Note: the PDK is modified. The flow below ran on ASAP7 with modified .lib files, in which the cells' delays, pin capacitances and power were randomly rescaled. The results are therefore not those of the original ASAP7. The other PDK files (.lef, .gds, wire RC) are unchanged.

==> src/rtl/pokey_kbd_pkg.sv <==
// Shared types and default parameters for the POKEY keyboard scan engine.
package pokey_kbd_pkg;

  typedef enum logic [1:0] {
    StIdle,
    StCheck,
    StHeld,
    StRelease
  } kbd_state_t;

  localparam int unsigned SCAN_DIV_DEFAULT   = 114;
  localparam logic [5:0]  BREAK_ADDR_DEFAULT = 6'h10;
  localparam logic [5:0]  SHIFT_ADDR_DEFAULT = 6'h20;
  localparam logic [5:0]  CTRL_ADDR_DEFAULT  = 6'h30;

endpackage

==> src/rtl/pokey_scan_prescaler.sv <==
// Scan-rate divider: counts 0..Div-1 and flags the last cycle of each window with step.
module pokey_scan_prescaler
  import pokey_kbd_pkg::*;
#(
  parameter int unsigned Div = SCAN_DIV_DEFAULT
) (
  input  logic clk,
  input  logic rst,
  input  logic clr,
  output logic step
);

  localparam int unsigned W = (Div > 1) ? $clog2(Div) : 1;
  localparam logic [W-1:0] Last = W'(Div - 1);

  logic [W-1:0] cnt_q, cnt_d;

  always_comb begin
    cnt_d = cnt_q + 1'b1;
    if (clr || (cnt_q == Last)) begin
      cnt_d = '0;
    end
    step = !clr && (cnt_q == Last);
  end

  always_ff @(posedge clk) begin
    if (rst) begin
      cnt_q <= '0;
    end else begin
      cnt_q <= cnt_d;
    end
  end

endmodule

==> src/rtl/pokey_key_scanner.sv <==
// POKEY keyboard scanner: walks the scan address, debounces key presses and
// publishes KBCODE, SKSTAT key bits and keyboard/break interrupt pulses.
module pokey_key_scanner
  import pokey_kbd_pkg::*;
#(
  parameter int unsigned SCAN_DIV   = SCAN_DIV_DEFAULT,
  parameter logic [5:0]  BREAK_ADDR = BREAK_ADDR_DEFAULT,
  parameter logic [5:0]  SHIFT_ADDR = SHIFT_ADDR_DEFAULT,
  parameter logic [5:0]  CTRL_ADDR  = CTRL_ADDR_DEFAULT
) (
  input  logic       clk,
  input  logic       rst,
  input  logic       scan_en,
  input  logic       debounce_en,
  input  logic       kr1_L,
  input  logic       kr2_L,
  output logic [5:0] key_scan_L,
  output logic [7:0] kbcode,
  output logic       key_irq,
  output logic       break_irq,
  output logic       keydown_L,
  output logic       shift_L
);

  logic       step;
  logic       key_dn, mod_dn, accept;
  kbd_state_t state_q, state_d;
  logic [5:0] cnt_q, cnt_d;
  logic [5:0] cmp_q, cmp_d;
  logic [7:0] kbcode_q, kbcode_d;
  logic       key_irq_q, key_irq_d;
  logic       break_irq_q, break_irq_d;
  logic       brk_prev_q, brk_prev_d;
  logic       keydown_q, keydown_d;
  logic       shift_q, shift_d;
  logic       ctrl_q, ctrl_d;

  pokey_scan_prescaler #(
    .Div (SCAN_DIV)
  ) u_prescaler (
    .clk  (clk),
    .rst  (rst),
    .clr  (~scan_en),
    .step (step)
  );

  assign key_dn = ~kr1_L;
  assign mod_dn = ~kr2_L;

  always_comb begin
    state_d     = state_q;
    cnt_d       = cnt_q;
    cmp_d       = cmp_q;
    kbcode_d    = kbcode_q;
    key_irq_d   = 1'b0;
    break_irq_d = 1'b0;
    brk_prev_d  = brk_prev_q;
    keydown_d   = keydown_q;
    shift_d     = shift_q;
    ctrl_d      = ctrl_q;
    accept      = 1'b0;

    if (!scan_en) begin
      // kbcode is deliberately retained across a scan disable.
      cnt_d      = '0;
      state_d    = StIdle;
      brk_prev_d = 1'b0;
      keydown_d  = 1'b0;
      shift_d    = 1'b0;
      ctrl_d     = 1'b0;
    end else if (step) begin
      cnt_d = cnt_q + 6'd1;

      if (cnt_q == SHIFT_ADDR) shift_d = mod_dn;
      if (cnt_q == CTRL_ADDR)  ctrl_d  = mod_dn;
      if (cnt_q == BREAK_ADDR) begin
        brk_prev_d  = mod_dn;
        break_irq_d = mod_dn && !brk_prev_q;
      end

      case (state_q)
        StIdle: begin
          if (key_dn) begin
            cmp_d = cnt_q;
            if (debounce_en) begin
              state_d = StCheck;
            end else begin
              state_d = StHeld;
              accept  = 1'b1;
            end
          end
        end
        StCheck: begin
          if (cnt_q == cmp_q) begin
            if (key_dn) begin
              state_d = StHeld;
              accept  = 1'b1;
            end else begin
              state_d = StIdle;
            end
          end
        end
        StHeld: begin
          if ((cnt_q == cmp_q) && !key_dn) begin
            state_d = debounce_en ? StRelease : StIdle;
          end
        end
        StRelease: begin
          if (cnt_q == cmp_q) begin
            state_d = key_dn ? StHeld : StIdle;
          end
        end
        default: state_d = StIdle;
      endcase

      if (accept) begin
        kbcode_d  = {ctrl_q, shift_q, cmp_d};
        key_irq_d = 1'b1;
        keydown_d = 1'b1;
      end
      if ((state_d == StIdle) && (state_q != StIdle)) begin
        keydown_d = 1'b0;
      end
    end
  end

  always_ff @(posedge clk) begin
    if (rst) begin
      state_q     <= StIdle;
      cnt_q       <= '0;
      cmp_q       <= '0;
      kbcode_q    <= '0;
      key_irq_q   <= 1'b0;
      break_irq_q <= 1'b0;
      brk_prev_q  <= 1'b0;
      keydown_q   <= 1'b0;
      shift_q     <= 1'b0;
      ctrl_q      <= 1'b0;
    end else begin
      state_q     <= state_d;
      cnt_q       <= cnt_d;
      cmp_q       <= cmp_d;
      kbcode_q    <= kbcode_d;
      key_irq_q   <= key_irq_d;
      break_irq_q <= break_irq_d;
      brk_prev_q  <= brk_prev_d;
      keydown_q   <= keydown_d;
      shift_q     <= shift_d;
      ctrl_q      <= ctrl_d;
    end
  end

  assign key_scan_L = ~cnt_q;
  assign kbcode     = kbcode_q;
  assign key_irq    = key_irq_q;
  assign break_irq  = break_irq_q;
  assign keydown_L  = ~keydown_q;
  assign shift_L    = ~shift_q;

endmodule

==> config.mk <==
export PLATFORM = asap7
export DESIGN_NAME = pokey_key_scanner
export DESIGN_NICKNAME = d
export VERILOG_FILES = /design/src/rtl/pokey_kbd_pkg.sv /design/src/rtl/pokey_scan_prescaler.sv /design/src/rtl/pokey_key_scanner.sv
export SDC_FILE = /design/constraint.sdc
export NUM_CORES = 1
export LEC_CHECK = 0
export BUFFER_PORTS_ARGS = -buffer_cell BUFx3_ASAP7_75t_R
export CORE_MARGIN = 1
export CORE_UTILIZATION = 58
export CORNER = WC
export CTS_CLUSTER_DIAMETER = 50
export CTS_CLUSTER_SIZE = 20
export DETAILED_ROUTE_END_ITERATION = 8
export PLACE_DENSITY = 0.81
export SLEW_MARGIN = 20
export SYNTH_ARGS = -nofsm -noshare
export SYNTH_HDL_FRONTEND = slang
export SYNTH_SLANG_ARGS = --single-unit
export WC_NLDM_LIB_FILES = /design/modified/asap7sc7p5t_AO_RVT_SS_nldm_211120.lib /design/modified/asap7sc7p5t_INVBUF_RVT_SS_nldm_220122.lib /design/modified/asap7sc7p5t_OA_RVT_SS_nldm_211120.lib /design/modified/asap7sc7p5t_SIMPLE_RVT_SS_nldm_211120.lib /design/modified/asap7sc7p5t_SEQ_RVT_SS_nldm_220123.lib
==> constraint.sdc <==
# times in ps, capacitances in fF
create_clock -name clk -period 970 [get_ports clk]
set_input_delay 97 -clock clk [delete_from_list [all_inputs] [get_ports clk]]
set_output_delay 97 -clock clk [all_outputs]
set_load 1 [all_outputs]
==> asap7_excerpts/config.mk <==
# Some lines of asap7/config.mk
# A value set with ?= is a default, which the design's own settings replace.
export DONT_USE_CELLS          = *x1p*_ASAP7* *xp*_ASAP7*
export DONT_USE_CELLS          += SDF* ICG*
export IO_PLACER_H             ?= M4
export IO_PLACER_V             ?= M5
export MIN_ROUTING_LAYER       ?= M2
export MIN_CLK_ROUTING_LAYER   ?= M4
export MAX_ROUTING_LAYER       ?= M7
==> asap7_excerpts/tech.lef <==
# Some lines of asap7/lef/asap7_tech_1x_201209.lef
LAYER M2
  TYPE ROUTING ;
  DIRECTION HORIZONTAL ;
  WIDTH 0.018 ;
  PITCH 0.045 0.036 ;
END M2
LAYER M3
  TYPE ROUTING ;
  DIRECTION VERTICAL ;
  PITCH 0.036 ;
  WIDTH 0.018 ;
END M3
LAYER M4
  TYPE ROUTING ;
  DIRECTION HORIZONTAL ;
  PITCH 0.048 ;
  WIDTH 0.024 ;
END M4
LAYER M5
  TYPE ROUTING ;
  DIRECTION VERTICAL ;
  PITCH 0.048 ;
  WIDTH 0.024 ;
END M5
LAYER M6
  TYPE ROUTING ;
  DIRECTION HORIZONTAL ;
  PITCH 0.064 ;
  WIDTH 0.032 ;
END M6
LAYER M7
  TYPE ROUTING ;
  DIRECTION VERTICAL ;
  PITCH 0.064 ;
  WIDTH 0.032 ;
  TYPE ROUTING ;
  DIRECTION VERTICAL ;
END M7
# Some lines of asap7/lef/asap7sc7p5t_28_R_1x_220121a.lef
SITE asap7sc7p5t
  CLASS CORE ;
  SIZE 0.054 BY 0.270 ;
END asap7sc7p5t
==> asap7_excerpts/setRC.tcl <==
# Some lines of asap7/setRC.tcl
# kohm/um and fF/um, for estimates until the routed wires are extracted.
set_layer_rc -layer M2 -resistance 4.62311E-02 -capacitance 1.84542E-01
set_layer_rc -layer M3 -resistance 3.63251E-02 -capacitance 1.53955E-01
set_layer_rc -layer M4 -resistance 2.03083E-02 -capacitance 1.89434E-01
set_layer_rc -layer M5 -resistance 1.93005E-02 -capacitance 1.71593E-01
set_layer_rc -layer M6 -resistance 1.18619E-02 -capacitance 1.76146E-01
set_layer_rc -layer M7 -resistance 1.25311E-02 -capacitance 1.47030E-01
set_wire_rc -signal -resistance 3.23151E-02 -capacitance 1.73323E-01
set_wire_rc -clock -resistance 5.13971E-02 -capacitance 1.44549E-01
==> asap7_excerpts/modified/cells.lib <==
/* modified .lib (not the original values) */
/* An excerpt, not the whole library; the values are the modified ones that the flow read. Cells:
   for some kinds of gate, the type with the most instances after synthesis of run 1. It also covers
   part of the worst setup path after synthesis of run 1. Delay tables are given for some arcs of
   that path, cut to the rows and columns near its slews and loads. Of an arc's conditions, only
   those that set its delay on the path are kept. Further tables are examples, with their first few
   index points only. All files have the units and conditions of the first. Other cells, attributes
   and tables are omitted. */
/* /design/modified/asap7sc7p5t_AO_RVT_SS_nldm_211120.lib (modified) */
library (asap7sc7p5t_AO_RVT_SS_nldm_211120) {
  delay_model : table_lookup;
  capacitive_load_unit (1,ff);
  leakage_power_unit : "1pW";
  time_unit : "1ps";
  voltage_unit : "1V";
  nom_voltage : 0.63;
  lu_table_template (delay_template_7x7_x1) {
    variable_1 : input_net_transition;
    variable_2 : total_output_net_capacitance;
  }
  cell (AO21x1_ASAP7_75t_R) {
    area : 0.08748;
    leakage_power () {
      value : 2233.8;
    }
    pin (Y) {
      direction : output;
      function : "(A1 * A2) + (B)";
      max_capacitance : 46.08;
      timing () {
        related_pin : "A1";
        timing_sense : positive_unate;
        timing_type : combinational;
        cell_rise (delay_template_7x7_x1) {
          index_1 ("5, 10");
          index_2 ("0.72, 1.44");
          values ( \
            "35.3238, 42.8404", \
            "37.1314, 44.6525" \
          );
        }
      }
    }
    pin (A1) {
      direction : input;
      capacitance : 0.535086;
      rise_capacitance : 0.535086;
      fall_capacitance : 0.527342;
    }
    pin (A2) {
      direction : input;
      capacitance : 0.549382;
      rise_capacitance : 0.549135;
      fall_capacitance : 0.549382;
    }
    pin (B) {
      direction : input;
      capacitance : 0.550307;
      rise_capacitance : 0.546355;
      fall_capacitance : 0.550307;
    }
  }
}
/* /design/modified/asap7sc7p5t_INVBUF_RVT_SS_nldm_220122.lib (modified) */
library (asap7sc7p5t_INVBUF_RVT_SS_nldm_211120) {
  lu_table_template (delay_template_7x7_x1) {
    variable_1 : input_net_transition;
    variable_2 : total_output_net_capacitance;
  }
  cell (BUFx2_ASAP7_75t_R) {
    area : 0.0729;
    leakage_power () {
      value : 2545.97;
    }
    pin (Y) {
      direction : output;
      function : "A";
      max_capacitance : 92.16;
    }
    pin (A) {
      direction : input;
      capacitance : 0.602735;
      rise_capacitance : 0.602735;
      fall_capacitance : 0.602586;
    }
  }
  cell (BUFx6f_ASAP7_75t_R) {
    area : 0.1458;
    pin (Y) {
      direction : output;
      function : "A";
      max_capacitance : 184.32;
      timing () {
        related_pin : "A";
        timing_sense : positive_unate;
        timing_type : combinational;
        cell_fall (delay_template_7x7_x1) {
          index_1 ("40, 80");
          index_2 ("2.88, 5.76, 11.52, 23.04");
          values ( \
            "41.0421, 44.9606, 51.419, 62.8725", \
            "52.6938, 56.9069, 63.7507, 75.4683" \
          );
        }
      }
    }
    pin (A) {
      direction : input;
      capacitance : 1.3319;
      rise_capacitance : 1.3319;
      fall_capacitance : 1.33044;
    }
  }
  cell (INVx1_ASAP7_75t_R) {
    area : 0.04374;
    leakage_power () {
      value : 1096.09;
    }
    pin (Y) {
      direction : output;
      function : "!A";
      max_capacitance : 46.08;
      timing () {
        related_pin : "A";
        timing_sense : negative_unate;
        timing_type : combinational;
        cell_rise (delay_template_7x7_x1) {
          index_1 ("5, 10");
          index_2 ("0.72, 1.44");
          values ( \
            "10.6316, 15.6469", \
            "12.5249, 17.5749" \
          );
        }
      }
    }
    pin (A) {
      direction : input;
      capacitance : 0.682944;
      rise_capacitance : 0.682944;
      fall_capacitance : 0.682172;
    }
  }
}
/* /design/modified/asap7sc7p5t_OA_RVT_SS_nldm_211120.lib (modified) */
library (asap7sc7p5t_OA_RVT_SS_nldm_211120) {
  lu_table_template (delay_template_7x7_x1) {
    variable_1 : input_net_transition;
    variable_2 : total_output_net_capacitance;
  }
  power_lut_template (power_template_7x7_x1) {
    variable_1 : input_transition_time;
    variable_2 : total_output_net_capacitance;
  }
  cell (OA211x2_ASAP7_75t_R) {
    area : 0.11664;
    leakage_power () {
      value : 4152.73;
    }
    pin (Y) {
      direction : output;
      function : "(A1 * B * C) + (A2 * B * C)";
      max_capacitance : 92.16;
      internal_power () {
        related_pin : "C";
        when : "(!A1 * A2 * B)";
        rise_power (power_template_7x7_x1) {
          index_1 ("5, 10");
          index_2 ("1.44, 2.88, 5.76");
          values ( \
            "0.135552, 0.139104, 0.144155", \
            "0.134914, 0.138477, 0.143575" \
          );
        }
      }
    }
    pin (A1) {
      direction : input;
      capacitance : 0.493245;
      rise_capacitance : 0.490559;
      fall_capacitance : 0.493245;
    }
    pin (A2) {
      direction : input;
      capacitance : 0.524729;
      rise_capacitance : 0.524729;
      fall_capacitance : 0.524239;
    }
    pin (B) {
      direction : input;
      capacitance : 0.397787;
      rise_capacitance : 0.397787;
      fall_capacitance : 0.392329;
    }
    pin (C) {
      direction : input;
      capacitance : 0.40892;
      rise_capacitance : 0.40892;
      fall_capacitance : 0.401413;
    }
  }
  cell (OAI21x1_ASAP7_75t_R) {
    area : 0.11664;
    pin (Y) {
      direction : output;
      function : "(!A1 * !A2) + (!B)";
      max_capacitance : 46.08;
      timing () {
        related_pin : "B";
        timing_sense : negative_unate;
        timing_type : combinational;
        when : "(!A1 * A2)";
        cell_rise (delay_template_7x7_x1) {
          index_1 ("40, 80");
          index_2 ("0.72, 1.44");
          values ( \
            "32.7501, 40.5938", \
            "42.5766, 53.689" \
          );
        }
      }
    }
    pin (A1) {
      direction : input;
      capacitance : 1.12078;
      rise_capacitance : 1.12078;
      fall_capacitance : 1.11014;
    }
    pin (A2) {
      direction : input;
      capacitance : 0.95306;
      rise_capacitance : 0.95306;
      fall_capacitance : 0.951024;
    }
    pin (B) {
      direction : input;
      capacitance : 1.27264;
      rise_capacitance : 1.27164;
      fall_capacitance : 1.27264;
    }
  }
}
/* /design/modified/asap7sc7p5t_SIMPLE_RVT_SS_nldm_211120.lib (modified) */
library (asap7sc7p5t_SIMPLE_RVT_SS_nldm_211120) {
  lu_table_template (delay_template_7x7_x1) {
    variable_1 : input_net_transition;
    variable_2 : total_output_net_capacitance;
  }
  power_lut_template (power_template_7x7_x1) {
    variable_1 : input_transition_time;
    variable_2 : total_output_net_capacitance;
  }
  cell (AND3x1_ASAP7_75t_R) {
    area : 0.08748;
    leakage_power () {
      value : 2126;
    }
    pin (Y) {
      direction : output;
      function : "(A * B * C)";
      max_capacitance : 46.08;
      timing () {
        related_pin : "A";
        timing_sense : positive_unate;
        timing_type : combinational;
        cell_rise (delay_template_7x7_x1) {
          index_1 ("5, 10, 20");
          index_2 ("0.72, 1.44");
          values ( \
            "40.1301, 47.4304", \
            "41.6449, 48.9021", \
            "45.1172, 52.3957" \
          );
        }
      }
    }
    pin (A) {
      direction : input;
      capacitance : 0.609021;
      rise_capacitance : 0.607221;
      fall_capacitance : 0.609021;
    }
    pin (B) {
      direction : input;
      capacitance : 0.567358;
      rise_capacitance : 0.567358;
      fall_capacitance : 0.557202;
    }
    pin (C) {
      direction : input;
      capacitance : 0.566481;
      rise_capacitance : 0.566481;
      fall_capacitance : 0.554363;
    }
  }
  cell (NAND2x1_ASAP7_75t_R) {
    area : 0.08748;
    leakage_power () {
      value : 2253.98;
    }
    pin (Y) {
      direction : output;
      function : "(!A) + (!B)";
      max_capacitance : 46.08;
      timing () {
        related_pin : "A";
        timing_sense : negative_unate;
        timing_type : combinational;
        cell_rise (delay_template_7x7_x1) {
          index_1 ("5, 10");
          index_2 ("0.72, 1.44, 2.88");
          values ( \
            "24.4558, 32.2105, 47.3929", \
            "27.1421, 34.9633, 50.2088" \
          );
        }
      }
      internal_power () {
        related_pin : "B";
        rise_power (power_template_7x7_x1) {
          index_1 ("5, 10, 20");
          index_2 ("0.72, 1.44");
          values ( \
            "0.119222, 0.122951", \
            "0.114326, 0.118995", \
            "0.110523, 0.113042" \
          );
        }
      }
    }
    pin (A) {
      direction : input;
      capacitance : 1.4151;
      rise_capacitance : 1.4151;
      fall_capacitance : 1.3654;
    }
    pin (B) {
      direction : input;
      capacitance : 1.4144;
      rise_capacitance : 1.41426;
      fall_capacitance : 1.4144;
    }
  }
  cell (NOR3x1_ASAP7_75t_R) {
    area : 0.16038;
    leakage_power () {
      value : 4139.22;
    }
    pin (Y) {
      direction : output;
      function : "(!A * !B * !C)";
      max_capacitance : 46.08;
      timing () {
        related_pin : "A";
        timing_sense : negative_unate;
        timing_type : combinational;
        cell_rise (delay_template_7x7_x1) {
          index_1 ("5, 10, 20");
          index_2 ("0.72, 1.44");
          values ( \
            "17.2314, 23.2024", \
            "18.5529, 24.5886", \
            "21.7776, 27.6459" \
          );
        }
      }
    }
    pin (A) {
      direction : input;
      capacitance : 1.63238;
      rise_capacitance : 1.63238;
      fall_capacitance : 1.62617;
    }
    pin (B) {
      direction : input;
      capacitance : 1.58235;
      rise_capacitance : 1.53491;
      fall_capacitance : 1.58235;
    }
    pin (C) {
      direction : input;
      capacitance : 1.52279;
      rise_capacitance : 1.46606;
      fall_capacitance : 1.52279;
    }
  }
  cell (OR3x1_ASAP7_75t_R) {
    area : 0.08748;
    leakage_power () {
      value : 2091.03;
    }
    pin (Y) {
      direction : output;
      function : "(A) + (B) + (C)";
      max_capacitance : 46.08;
      timing () {
        related_pin : "A";
        timing_sense : positive_unate;
        timing_type : combinational;
        cell_fall (delay_template_7x7_x1) {
          index_1 ("80, 160");
          index_2 ("0.72, 1.44, 2.88");
          values ( \
            "105.319, 116.095, 132.801", \
            "129.013, 139.738, 156.916" \
          );
        }
      }
      timing () {
        related_pin : "B";
        timing_sense : positive_unate;
        timing_type : combinational;
        cell_fall (delay_template_7x7_x1) {
          index_1 ("80, 160");
          index_2 ("0.72, 1.44");
          values ( \
            "104.022, 114.442", \
            "123.561, 134.509" \
          );
        }
      }
    }
    pin (A) {
      direction : input;
      capacitance : 0.741392;
      rise_capacitance : 0.741392;
      fall_capacitance : 0.740393;
    }
    pin (B) {
      direction : input;
      capacitance : 0.689719;
      rise_capacitance : 0.680817;
      fall_capacitance : 0.689719;
    }
    pin (C) {
      direction : input;
      capacitance : 0.690422;
      rise_capacitance : 0.678362;
      fall_capacitance : 0.690422;
    }
  }
  cell (OR4x2_ASAP7_75t_R) {
    area : 0.11664;
    pin (Y) {
      direction : output;
      function : "(A) + (B) + (C) + (D)";
      max_capacitance : 92.16;
      timing () {
        related_pin : "D";
        timing_sense : positive_unate;
        timing_type : combinational;
        cell_fall (delay_template_7x7_x1) {
          index_1 ("20, 40, 80, 160");
          index_2 ("2.88, 5.76, 11.52");
          values ( \
            "146.268, 166.952, 200.086", \
            "151.916, 172.61, 205.679", \
            "162.37, 182.958, 216.04", \
            "177.736, 199.105, 233.01" \
          );
        }
      }
    }
    pin (A) {
      direction : input;
      capacitance : 0.745747;
      rise_capacitance : 0.745747;
      fall_capacitance : 0.741878;
    }
    pin (B) {
      direction : input;
      capacitance : 0.685487;
      rise_capacitance : 0.677705;
      fall_capacitance : 0.685487;
    }
    pin (C) {
      direction : input;
      capacitance : 0.682285;
      rise_capacitance : 0.673109;
      fall_capacitance : 0.682285;
    }
    pin (D) {
      direction : input;
      capacitance : 0.706435;
      rise_capacitance : 0.693819;
      fall_capacitance : 0.706435;
    }
  }
  cell (XNOR2x2_ASAP7_75t_R) {
    area : 0.16038;
    leakage_power () {
      value : 7806.3;
    }
    pin (Y) {
      direction : output;
      function : "(A * B) + (!A * !B)";
      max_capacitance : 92.16;
      timing () {
        related_pin : "A";
        timing_sense : positive_unate;
        timing_type : combinational;
        when : "B";
        cell_rise (delay_template_7x7_x1) {
          index_1 ("5, 10");
          index_2 ("1.44, 2.88");
          values ( \
            "39.9601, 47.3348", \
            "41.6185, 48.9957" \
          );
        }
      }
    }
    pin (A) {
      direction : input;
      capacitance : 1.29916;
      rise_capacitance : 1.29798;
      fall_capacitance : 1.29916;
    }
    pin (B) {
      direction : input;
      capacitance : 1.23666;
      rise_capacitance : 1.23666;
      fall_capacitance : 1.11405;
    }
  }
}
/* /design/modified/asap7sc7p5t_SEQ_RVT_SS_nldm_220123.lib (modified) */
library (asap7sc7p5t_SEQ_RVT_SS_nldm_220123) {
  lu_table_template (delay_template_7x7) {
    variable_1 : input_net_transition;
    variable_2 : total_output_net_capacitance;
  }
  power_lut_template (passive_power_template_7x1) {
    variable_1 : input_transition_time;
  }
  cell (DFFHQNx1_ASAP7_75t_R) {
    area : 0.2916;
    leakage_power () {
      value : 5194.6;
    }
    pin (QN) {
      direction : output;
      function : "IQN";
      max_capacitance : 46.08;
      timing () {
        related_pin : "CLK";
        timing_sense : non_unate;
        timing_type : rising_edge;
        cell_fall (delay_template_7x7) {
          index_1 ("5, 10");
          index_2 ("2.88, 5.76");
          values ( \
            "168.013, 203.426", \
            "171.401, 206.825" \
          );
        }
      }
    }
    pin (CLK) {
      direction : input;
      capacitance : 0.491302;
      rise_capacitance : 0.491224;
      fall_capacitance : 0.491302;
      internal_power () {
        when : "(!D * !QN)";
        fall_power (passive_power_template_7x1) {
          index_1 ("5, 10, 20");
          values ( \
            "0.473867, 0.471659, 0.467357" \
          );
        }
      }
    }
    pin (D) {
      direction : input;
      capacitance : 0.577199;
      rise_capacitance : 0.577199;
      fall_capacitance : 0.570523;
    }
    ff (IQN,IQNN) {
      clocked_on : "CLK";
      next_state : "!D";
    }
  }
}
# results with the modified .lib
# [Word level (Yosys, flattened, before mapping)]
# Index checks and enable logic that the tools add are counted.
# Widths: inputs -> output; s select.
[word_totals] ramBits=0 out_inout_bits=18 n_memories=0 mem_bits_ro=0 inputBits=6 regBits=35 word_cells=70 latch_bits=0
[classes] reduce_logical=21 n_eq_ne=8 bitwise_logic=7 div_mod_pow=0 multipliers=0 n_addsub=2 n_mux=21 magnitude_cmp=0 shift=0
[ops] op="$mux 2" n=8
[ops] op="$eq 6x6->1 const B" n=2
[ops] op="$mux 6" n=2
[ops] op="$reduce_and 2->1" n=5
[ops] op="$mux 1" n=9
[ops] op="$add 7x1->7 const B" n=1
[ops] op="$eq 7x7->1 const B" n=1
[ops] op="$add 6x1->6 const B" n=1
[ops] op="$eq 6x5->1 const B" n=1
[ops] op="$eq 6x6->1" n=1
[ops] op="$not 1->1" n=6
[ops] op="$not 6->6" n=1
[ops] op="$pmux 2 s3" n=1
[ops] op="$reduce_or 2->1" n=3
[ops] op="$eq 2x2->1 const B" n=2
[ops] op="$logic_and 1x1->1" n=4
[ops] op="$logic_not 2->1" n=2
[ops] op="$reduce_bool 2->1" n=2
[ops] op="$reduce_or 4->1" n=1
[ops] op="$reduce_and 3->1" n=1
[ops] op="$reduce_or 3->1" n=1
[ops] op="$eq 2x1->1 const B" n=1
[ops] op="$pmux 1 s2" n=1
[ops] op="$logic_not 1->1" n=1
[ops] op="$logic_or 1x1->1" n=1

# [Logic depth before layout (Yosys ltp)]
# Gate-level depths: netlist of run 1.
[logic_depth] depth_word=10 ltp_mapped=6 mapped_depth_nobuf=5

# [Modules after synthesis]
# A second synthesis of run 1 with hierarchy kept.
[hier_totals] hier_cells=196 area_unflattened_um2=25.938
[by_module_without_submodules] mod="pokey_key_scanner" seq_area_each_um2=8.165 area_each_um2=21.520 cells_per_inst=166 instances=1
[by_module_without_submodules] mod="pokey_scan_prescaler" seq_area_each_um2=2.041 area_each_um2=4.418 cells_per_inst=30 instances=1

# [Worst setup path after synthesis of run 1]
# OpenSTA, ideal clock, no wires.
[synth_path] path_kind="register to register" startpoint="register u_prescaler.cnt_q[4]" endpoint="register kbcode_q[0], in the netlist kbcode[0]" t_arrival_ps=808.6 setup_time_ps=66.6 required_ps=903.4 synth_period_minus_slack_ps=875.2 path_slack_ps=94.8 n_path_buf=1 stages_incl_launch_ff=7 cell_sequence="DFFHQNx1 -> OR3x1 -> OR4x2 -> OR3x1 -> BUFx6f -> OR4x2 -> OAI21x1"
[synth_between] elab_chain_len=3
[synth_lines] item="from (decl)" line_no="pokey_scan_prescaler.sv:16" text="logic [W-1:0] cnt_q, cnt_d;"
[synth_lines] item="from (signal assigned)" line_no="pokey_scan_prescaler.sv:30" text="cnt_q <= cnt_d;"
[synth_lines] item="$eq 7x7->1" line_no="pokey_scan_prescaler.sv:23" text="step = !clr && (cnt_q == Last);"
[synth_lines] item="$logic_and 1x1->1" line_no="pokey_scan_prescaler.sv:23"
[synth_lines] item="$reduce_and 3->1 (no line)"
[synth_lines] item="to (signal assigned)" line_no="pokey_key_scanner.sv:143" text="kbcode_q <= kbcode_d;"
[synth_lines] item="to (decl)" line_no="pokey_key_scanner.sv:30" text="logic [7:0] kbcode_q, kbcode_d;"
# No other way between the ends.
# A chain may end at the register's enable or synchronous reset.

# [Worst setup path in the final report of run 1]
[layout_path] startpoint="register u_prescaler.cnt_q[6]" endpoint="register kbcode_q[3], in the netlist kbcode[3]"
# The elaborated chain is that of the path after synthesis.

# [Use of the excerpt's cells after synthesis of run 1]
[synth_cell_usage] cell="DFFHQNx1" n=35 total_area_um2=10.206
[synth_cell_usage] cell="INVx1" n=29 total_area_um2=1.268
[synth_cell_usage] cell="NAND2x1" n=16 total_area_um2=1.400
[synth_cell_usage] cell="OA211x2" n=15 total_area_um2=1.750
[synth_cell_usage] cell="OR3x1" n=12 total_area_um2=1.050
[synth_cell_usage] cell="OAI21x1" n=11 total_area_um2=1.283
[synth_cell_usage] cell="AND3x1" n=10 total_area_um2=0.875
[synth_cell_usage] cell="XNOR2x2" n=8 total_area_um2=1.283
[synth_cell_usage] cell="BUFx2" n=7 total_area_um2=0.510
[synth_cell_usage] cell="OR4x2" n=6 total_area_um2=0.700
[synth_cell_usage] cell="AO21x1" n=6 total_area_um2=0.525
[synth_cell_usage] cell="NOR3x1" n=1 total_area_um2=0.160
[synth_cell_usage] cell="BUFx6f" n=1 total_area_um2=0.146
[synth_cell_usage] cell="other types (16)" n=48 total_area_um2=5.045
[synth_cell_usage] cell="all cells" n=205 total_area_um2=26.200

# [Cell delays on the worst setup path before layout of run 1]
# OpenSTA, ideal clock, no wires.
[synth_launch] path_kind="register to register" launch_clk_at_ps=0.0
[synth_arcs] cell="DFFHQNx1" pins="CLK -> QN" edges="rise -> fall" input_slew_ps=0.0 fanout=5 output_load_fF=5.16 arc_delay_ps=192.7
[synth_arcs] cell="OR3x1" pins="A -> Y" edges="fall -> fall" input_slew_ps=141.5 fanout=1 output_load_fF=0.71 arc_delay_ps=123.3
[synth_arcs] cell="OR4x2" pins="D -> Y" edges="fall -> fall" input_slew_ps=40.4 fanout=7 output_load_fF=4.44 arc_delay_ps=163.2
[synth_arcs] cell="OR3x1" pins="B -> Y" edges="fall -> fall" input_slew_ps=84.4 fanout=1 output_load_fF=1.33 arc_delay_ps=113.9
[synth_arcs] cell="BUFx6f" pins="A -> Y" edges="fall -> fall" input_slew_ps=48.4 fanout=9 output_load_fF=8.02 arc_delay_ps=50.0
[synth_arcs] cell="OR4x2" pins="C -> Y" edges="fall -> fall" input_slew_ps=24.9 fanout=1 output_load_fF=1.27 arc_delay_ps=131.2
[synth_arcs] cell="OAI21x1" pins="B -> Y" edges="fall -> rise" input_slew_ps=53.4 fanout=1 output_load_fF=0.58 arc_delay_ps=34.3
[synth_path_end] t_arrival_ps=808.6 required_ps=903.4 path_slack_ps=94.8

# results with the modified .lib
==> metrics.csv, run 1 <==
stage;metric;value;unit
global_route;largest net degree at the start of global routing;17;
synthesis;Netlist cell types;29;
setup_path;required time of the worst setup path;1012;ps
drt;Via-to-Cell Ratio;6.63;
clocking;TritonCTS Sinks;35;
synthesis;xor/xnor share of the synthesized area;0.0673;
placed_design;weighted congestion reported at the end of routability-driven placement;0.499;
pwr;internal power summed over all cells;45.2;uW
clocking;Setup Fix Bufs, Post-CTS;0;
floorplan;DIE HEIGHT;8.72;um
sta;RSZ-0062 raised after global routing;no;
pwr;clock network power share;0.343;
clocking;CTS tree;built;
synthesis;nets in the synthesized netlist;211;
pwr;combinational group share of total power;0.064;
pwr;Pwr Total;59.6;uW
drt;M4 Routed Length;53;um
sta;time the final worst path needs with I/O delays and setup;940;ps
synthesis;leading cell type by number of instances after synthesis;DFFHQNx1;
pwr;switching power as a share of total power;0.230;
setup_path;capturing element type of the critical path;flip-flop;
clocking;number of clock buffers inserted by TritonCTS;5;
sta;transition time of the tightest slew-check pin;236;ps
layout;non-filler cells in the finished layout;285;
synthesis;mean instance size in the synthesized netlist;0.128;um^2
synthesis;post-synthesis compound-gate area fraction;0.153;
drt;initial detailed-routing violation count;56;
sta;Achievable Freq;1060;MHz
setup_path;maximum single-stage delay on the critical path;199;ps
clocking;CTS Root Buffer Type;BUFx2;
hold_path;Hold Crit Class;in2reg;
setup_path;cells along the critical path;OR3x1 -> OR4x2 -> OR3x1 -> BUFx3 -> BUFx2 -> OR4x2 -> OAI21x1;
synthesis;Syn. warnings;1;
synthesis;Synth Register Bits;35;
synthesis;number of instances in the synthesized netlist;205;
drt;DR DRC count;0;
drt;M2 Wirelength;179;um
synthesis;ranking of synthesized cells by instance count;35 x DFFHQNx1, 29 x INVx1, 16 x NAND2x1;
placed_design;quantity of I/O buffers inserted on ports;23;
setup_path;number of buffer and inverter stages on the critical path;2;
drt;average wire length per cell after detail routing;1.63;um
global_route;first-pass GRT wire length;768;um
drt;number of detailed-routing iterations run before antenna repair;4;
setup_path;worst-path cell with the longest stage delay;DFFHQNx1;
floorplan;horizontal die dimension;8.72;um
drt;remaining antenna violation count after routing;0;
pwr;highest ir drop seen on vdd;0.667;mV
sta;remaining max-slew budget at the tightest pin;0.262;
clocking;maximum count of clock buffers along a single path;2;
floorplan;initial core utilization;0.609;
synthesis;post-synth top area cell;DFFHQNx1;
setup_path;critical path's top delay family;simple AND/OR/NAND/NOR gates;
placed_design;hpwl dp;347;um
drt;total number of vias;1889;
floorplan;FP Rows;24;
drt;amount of wire on M3 after detailed routing;222;um
global_route;global-route total usage across every layer;0.0777;
sta;Final setup viols;0;
setup_path;Arr. time, crit path;981;ps
clocking;number of resized instances in the post-cts repair step;0;
synthesis;area share of fa/ha/maj cells after synthesis;0;
layout;total inserted antenna cells;0;
sta;worst slack on hold paths;17.5;ps
sta;Post-Route Setup TNS;0;ps
flow_run;Max Cap Viol;0;
global_route;GR Overflow Total;0;
synthesis;cell types occupying the most area after synthesis;DFFHQNx1 39%, OA211x2 6.7%, NAND2x1 5.3%, OAI21x1 4.9%, XNOR2x2 4.9%;
pwr;power density over the cells;1980;nW/um^2
pwr;share of power burned in registers;0.594;
clocking;clock-pin slew reported for the worst setup and hold paths after clock tree synthesis;61;ps
sta;Clock Skew;9.72;ps
drt;sum of routed wire length over all layers;465;um
synthesis;main combinational cell family by area after synthesis;simple AND/OR/NAND/NOR gates;
setup_path;Worst Setup Path Type;reg2reg;
pwr;reported leakage power;0.729;uW
floorplan;I/O pin cnt;24;
global_route;vias in the first global route;1765;
layout;area added between synthesis and finish;15.2;%
sta;Slew Limit Fails;0;
clocking;Worst-Skew Late Latency;95;ps
synthesis;most common flop cell mapped by yosys;DFFHQNx1;
placed_design;count of placed standard cells including taps;274;
pwr;P_sw;13.7;uW
outcome;result of the run;finished, final reports clean;
synthesis;post-synthesis share of cell area spent on and, or, nand and nor gates;0.300;
synthesis;cell area after synthesis;26.2;um^2
clocking;level count of the clock H-tree;2;
synthesis;ys async rst share;0;
setup_path;CP Max Fanout;7;
floorplan;area of the core;43.0;um^2
sta;crit share post-route;0.969;
layout;number of fill cells in the layout;208;
synthesis;sequential area share after synthesis;0.390;
sta;count of endpoints failing hold in the final timing report;0;
synthesis;proportion of netlist area held by the largest area contributor;0.390;
layout;fraction of final layout cells with drive strength greater than 1;0.418;
setup_path;kind of start point of the critical path;flip-flop;
floorplan;die area;76.1;um^2
layout;NumNets Final;242;
clocking;hold-fix buffer count after cts;0;
==> layout by cell type, fill, tap and decap left out, drive strengths merged, types with 2 or more instances in the layout <==
master and n:
NAND2 16, XOR2 3, OR4 8, OR2 8, DFFHQN 35, XNOR2 8, AND2 9, OA211 15
BUF 43, NOR2 2, AND3 10, INV 30, OA21 3, AO21 6, OR3 12, OAI21 11
AND4 10, AND5 5
==> logic make-up (layout without fill, tap and decap cells) <==
family / count (synthesis) / count (layout)
DFF: 35 / 35
AOI/OAI and AO/OA: 36 / 36
and+or+nand+nor: 82 / 82
buffers and inverters: 41 / 73
xor gates and xnor gates: 11 / 11
==> worst paths after layout <==
| path | slack [ps] | depth (start not counted) | to | from |
|---|---|---|---|---|
| hold reg to reg | 156 | 1 | break_irq | brk_prev_q |
| setup reg to reg | 30 | 7 | kbcode[3] | u_prescaler.cnt_q[6] |
| hold / removal | 18 | 2 | u_prescaler.cnt_q[0] | scan_en |
| setup / recovery | 30 | 7 | kbcode[3] | u_prescaler.cnt_q[6] |
==> flip-flops by register name, summed over array words and instances (netlist names) <==
signal,count
state_q,2
ctrl_q,1
keydown_q,1
cmp_q,6
cnt_q,6
kbcode,8
break_irq,1
brk_prev_q,1
key_irq,1
shift_q,1
u_prescaler.cnt_q,7
==> per-layer routing <==
metal / GRT usage / share of wire / vias up
M7: 0 / 0 / -
M6: 0 / 0 / 0
M5: 0.0213 / 0.022 / 0
M4: 0.0332 / 0.11 / 15
M3: 0.152 / 0.48 / 107
M2: 0.171 / 0.38 / 1003
M1: - / - / 764
==> per-stage QoR <==
step           cell area, um^2  worst slack [ps]  utilization
6_report                  30.2              30.0        0.701
5_1_grt                   30.2              13.5        0.701
4_1_cts                   29.9              5.27        0.696
3_5_place_dp              29.2              25.8        0.679
3_3_place_gp              29.2              41.3        0.679
2_1_floorplan             26.2              94.8            -
==> area by class of cell <==
type,count,area (um^2),area share
Tap cell,48,1.40,0.0464
Timing Repair Buffer,35,2.90,0.0961
Multi-Input combinational cell,129,13.6,0.452
Sequential cell,35,10.2,0.338
Clock buffer,8,0.714,0.0237
Inverter,30,1.33,0.0440
==> power by group through the flow <==
stage / clock network [uW] / registers [uW] / logic [uW]
detailed placement: 0 / 36.9 / 3.76
floorplan: 0 / 37.0 / 2.90
global placement: 0 / 36.9 / 3.74
CTS: 20.7 / 35.4 / 3.77
finish: 20.4 / 35.4 / 3.79
global route: 21.7 / 35.4 / 3.92
(Power assumes the default switching activity.)
==> run 2, diff against run 1 <==
--- a/config.mk
+++ b/config.mk
@@ -6,6 +6,7 @@
 export NUM_CORES = 1
 export LEC_CHECK = 0
 export BUFFER_PORTS_ARGS = -buffer_cell BUFx3_ASAP7_75t_R
+export CORE_ASPECT_RATIO = 0.8
 export CORE_MARGIN = 1
 export CORE_UTILIZATION = 58
 export CORNER = WC
# results with the modified .lib
==> run 2 against run 1 <==
Setup slack better by 17 ps. Clock skew is 0.76 ps lower. Register-to-register slack better by 17 ps. Largest cell class unchanged. Via count is 1.4% higher. Hold slack better by 1.9 ps. Count of clock-buffer cells in the layout stayed put. Critical endpoint is now keydown_q. Cell count is 2.5% lower. Global-route usage is 0.30 points higher.
==> metrics.csv, run 2 (same netlist as run 1, synthesis figures left out) <==
stage;metric;value;unit;change
drt;remaining antenna violation count after routing;0;;unchanged
floorplan;horizontal die dimension;9.51;um;was 8.72 um
global_route;GR Overflow Total;0;;unchanged
setup_path;kind of start point of the critical path;flip-flop;;unchanged
floorplan;I/O pin cnt;24;;unchanged
layout;total inserted antenna cells;0;;unchanged
placed_design;quantity of I/O buffers inserted on ports;23;;unchanged
layout;NumNets Final;241;;was 242
pwr;power density over the cells;2030;nW/um^2;was 1980 nW/um^2
drt;Via-to-Cell Ratio;6.89;;was 6.63
sta;transition time of the tightest slew-check pin;241;ps;was 236 ps
pwr;highest ir drop seen on vdd;0.827;mV;was 0.667 mV
drt;total number of vias;1916;;was 1889
sta;RSZ-0062 raised after global routing;no;;unchanged
floorplan;area of the core;42.3;um^2;was 43.0 um^2
sta;Achievable Freq;1080;MHz;was 1060 MHz
global_route;global-route total usage across every layer;0.0806;;was 0.0777
flow_run;Max Cap Viol;0;;unchanged
drt;average wire length per cell after detail routing;1.74;um;was 1.63 um
layout;fraction of final layout cells with drive strength greater than 1;0.415;;was 0.418
layout;most common cell after layout, fill and taps aside;DFFHQNx1;;unchanged
drt;initial detailed-routing violation count;33;;was 56
floorplan;DIE HEIGHT;8.01;um;was 8.72 um
setup_path;Arr. time, crit path;979;ps;was 981 ps
clocking;level count of the clock H-tree;2;;unchanged
clocking;TritonCTS Sinks;35;;unchanged
sta;Final setup viols;0;;unchanged
sta;time the final worst path needs with I/O delays and setup;923;ps;was 940 ps
sta;count of endpoints failing hold in the final timing report;0;;unchanged
clocking;Setup Fix Bufs, Post-CTS;0;;unchanged
sta;final critical-path setup slack;47.5;ps;was 30.0 ps
placed_design;post-placement worst setup slack;21.2;ps;was 25.8 ps
layout;area added between synthesis and finish;14.5;%;was 15.2%
hold_path;Hold Crit Class;in2reg;;unchanged
setup_path;required time of the worst setup path;1026;ps;was 1012 ps
sta;Clock Skew;8.95;ps;was 9.72 ps
sta;Slew Limit Fails;0;;unchanged
clocking;maximum count of clock buffers along a single path;2;;unchanged
pwr;Pwr Total;61.0;uW;was 59.6 uW
placed_design;weighted congestion reported at the end of routability-driven placement;0.513;;was 0.499
clocking;hold-fix buffer count after cts;0;;unchanged
clocking;number of clock buffers inserted by TritonCTS;5;;unchanged
setup_path;CP Max Fanout;10;;was 7
setup_path;Worst Setup Path Type;reg2reg;;unchanged
global_route;largest net degree at the start of global routing;17;;unchanged
clocking;CTS tree;built;;unchanged
pwr;reported leakage power;0.729;uW;about the same
floorplan;die area;76.2;um^2;was 76.1 um^2
drt;number of detailed-routing iterations run before antenna repair;4;;unchanged
clocking;clock-pin slew reported for the worst setup and hold paths after clock tree synthesis;61;ps;about the same
placed_design;hpwl dp;370;um;was 347 um
outcome;result of the run;finished, final reports clean;;unchanged
layout;most frequent cells in the layout;35 x DFFHQNx1, 29 x INVx1, 24 x BUFx3;;unchanged
layout;max reg flops;8;;unchanged
sta;Post-Route Setup TNS;0;ps;unchanged
drt;DR DRC count;0;;unchanged
clocking;CTS Root Buffer Type;BUFx2;;unchanged
sta;remaining max-slew budget at the tightest pin;0.247;;was 0.262
sta;crit share post-route;0.951;;was 0.969
clocking;number of resized instances in the post-cts repair step;0;;unchanged
floorplan;FP Rows;21;;was 24
global_route;vias in the first global route;1768;;was 1765
setup_path;capturing element type of the critical path;flip-flop;;unchanged
drt;sum of routed wire length over all layers;484;um;was 465 um
clocking;Worst-Skew Late Latency;95;ps;about the same
global_route;first-pass GRT wire length;791;um;was 768 um
floorplan;initial core utilization;0.620;;was 0.609
==> run 2: cell count changes in the layout (fill, tap and decap cells not counted), sizes merged <==
| cell | delta |
|---|---|
| BUF | -1 |
==> run 2: critical path: stages, from the launching register on <==
cell,delay (ps)
DFFHQNx1,214
OR3x1,117
OR4x2,173
OR3x1,130
BUFx2,66
NOR2x2,61
OA211x2,122
==> run 2: cell type report <==
class,count,area [um^2]
multi-input combinational,129,13.6
fill,228,12.2
sequential,35,10.2
timing repair buffer,34,2.83
inverter,30,1.33
tap,42,1.22
clock buffer,8,0.787
==> run 2: per-stage QoR <==
stage,instances,instance area (um^2),util,hold slack (ps)
final,278,30.0,0.710,19.4
after global routing,278,30.0,0.710,15.7
after detailed placement,268,29.1,0.688,145
after global placement,268,29.1,0.688,143
after CTS,276,29.8,0.706,17.9
after floorplan,205,26.2,-,103
==> run 2: path summary, 6_finish.rpt <==
path / from / endpoint / slack, ps / cells past startpoint
max: u_prescaler.cnt_q[6] / keydown_q / 47 / 6
min reg2reg: brk_prev_q / break_irq / 152 / 1
max reg2reg: u_prescaler.cnt_q[6] / keydown_q / 47 / 6
min: scan_en / u_prescaler.cnt_q[0] / 19 / 2
==> run 2: per-layer routing <==
layer	part of all wire	vias to the layer above	track usage	routed length (um)
M7	0	-	0	0
M6	0	0	0	0
M5	0.023	2	0.0193	11
M4	0.099	24	0.0348	48
M3	0.50	124	0.162	241
M2	0.38	1004	0.177	182
M1	-	762	-	-
==> run 2: where the power goes <==
group / total (uW) / switching [uW] / internal [uW]
Combinational: 3.85 / 2.12 / 1.16
Sequential: 35.4 / 0.103 / 35.1
Clock: 21.7 / 11.6 / 10.1
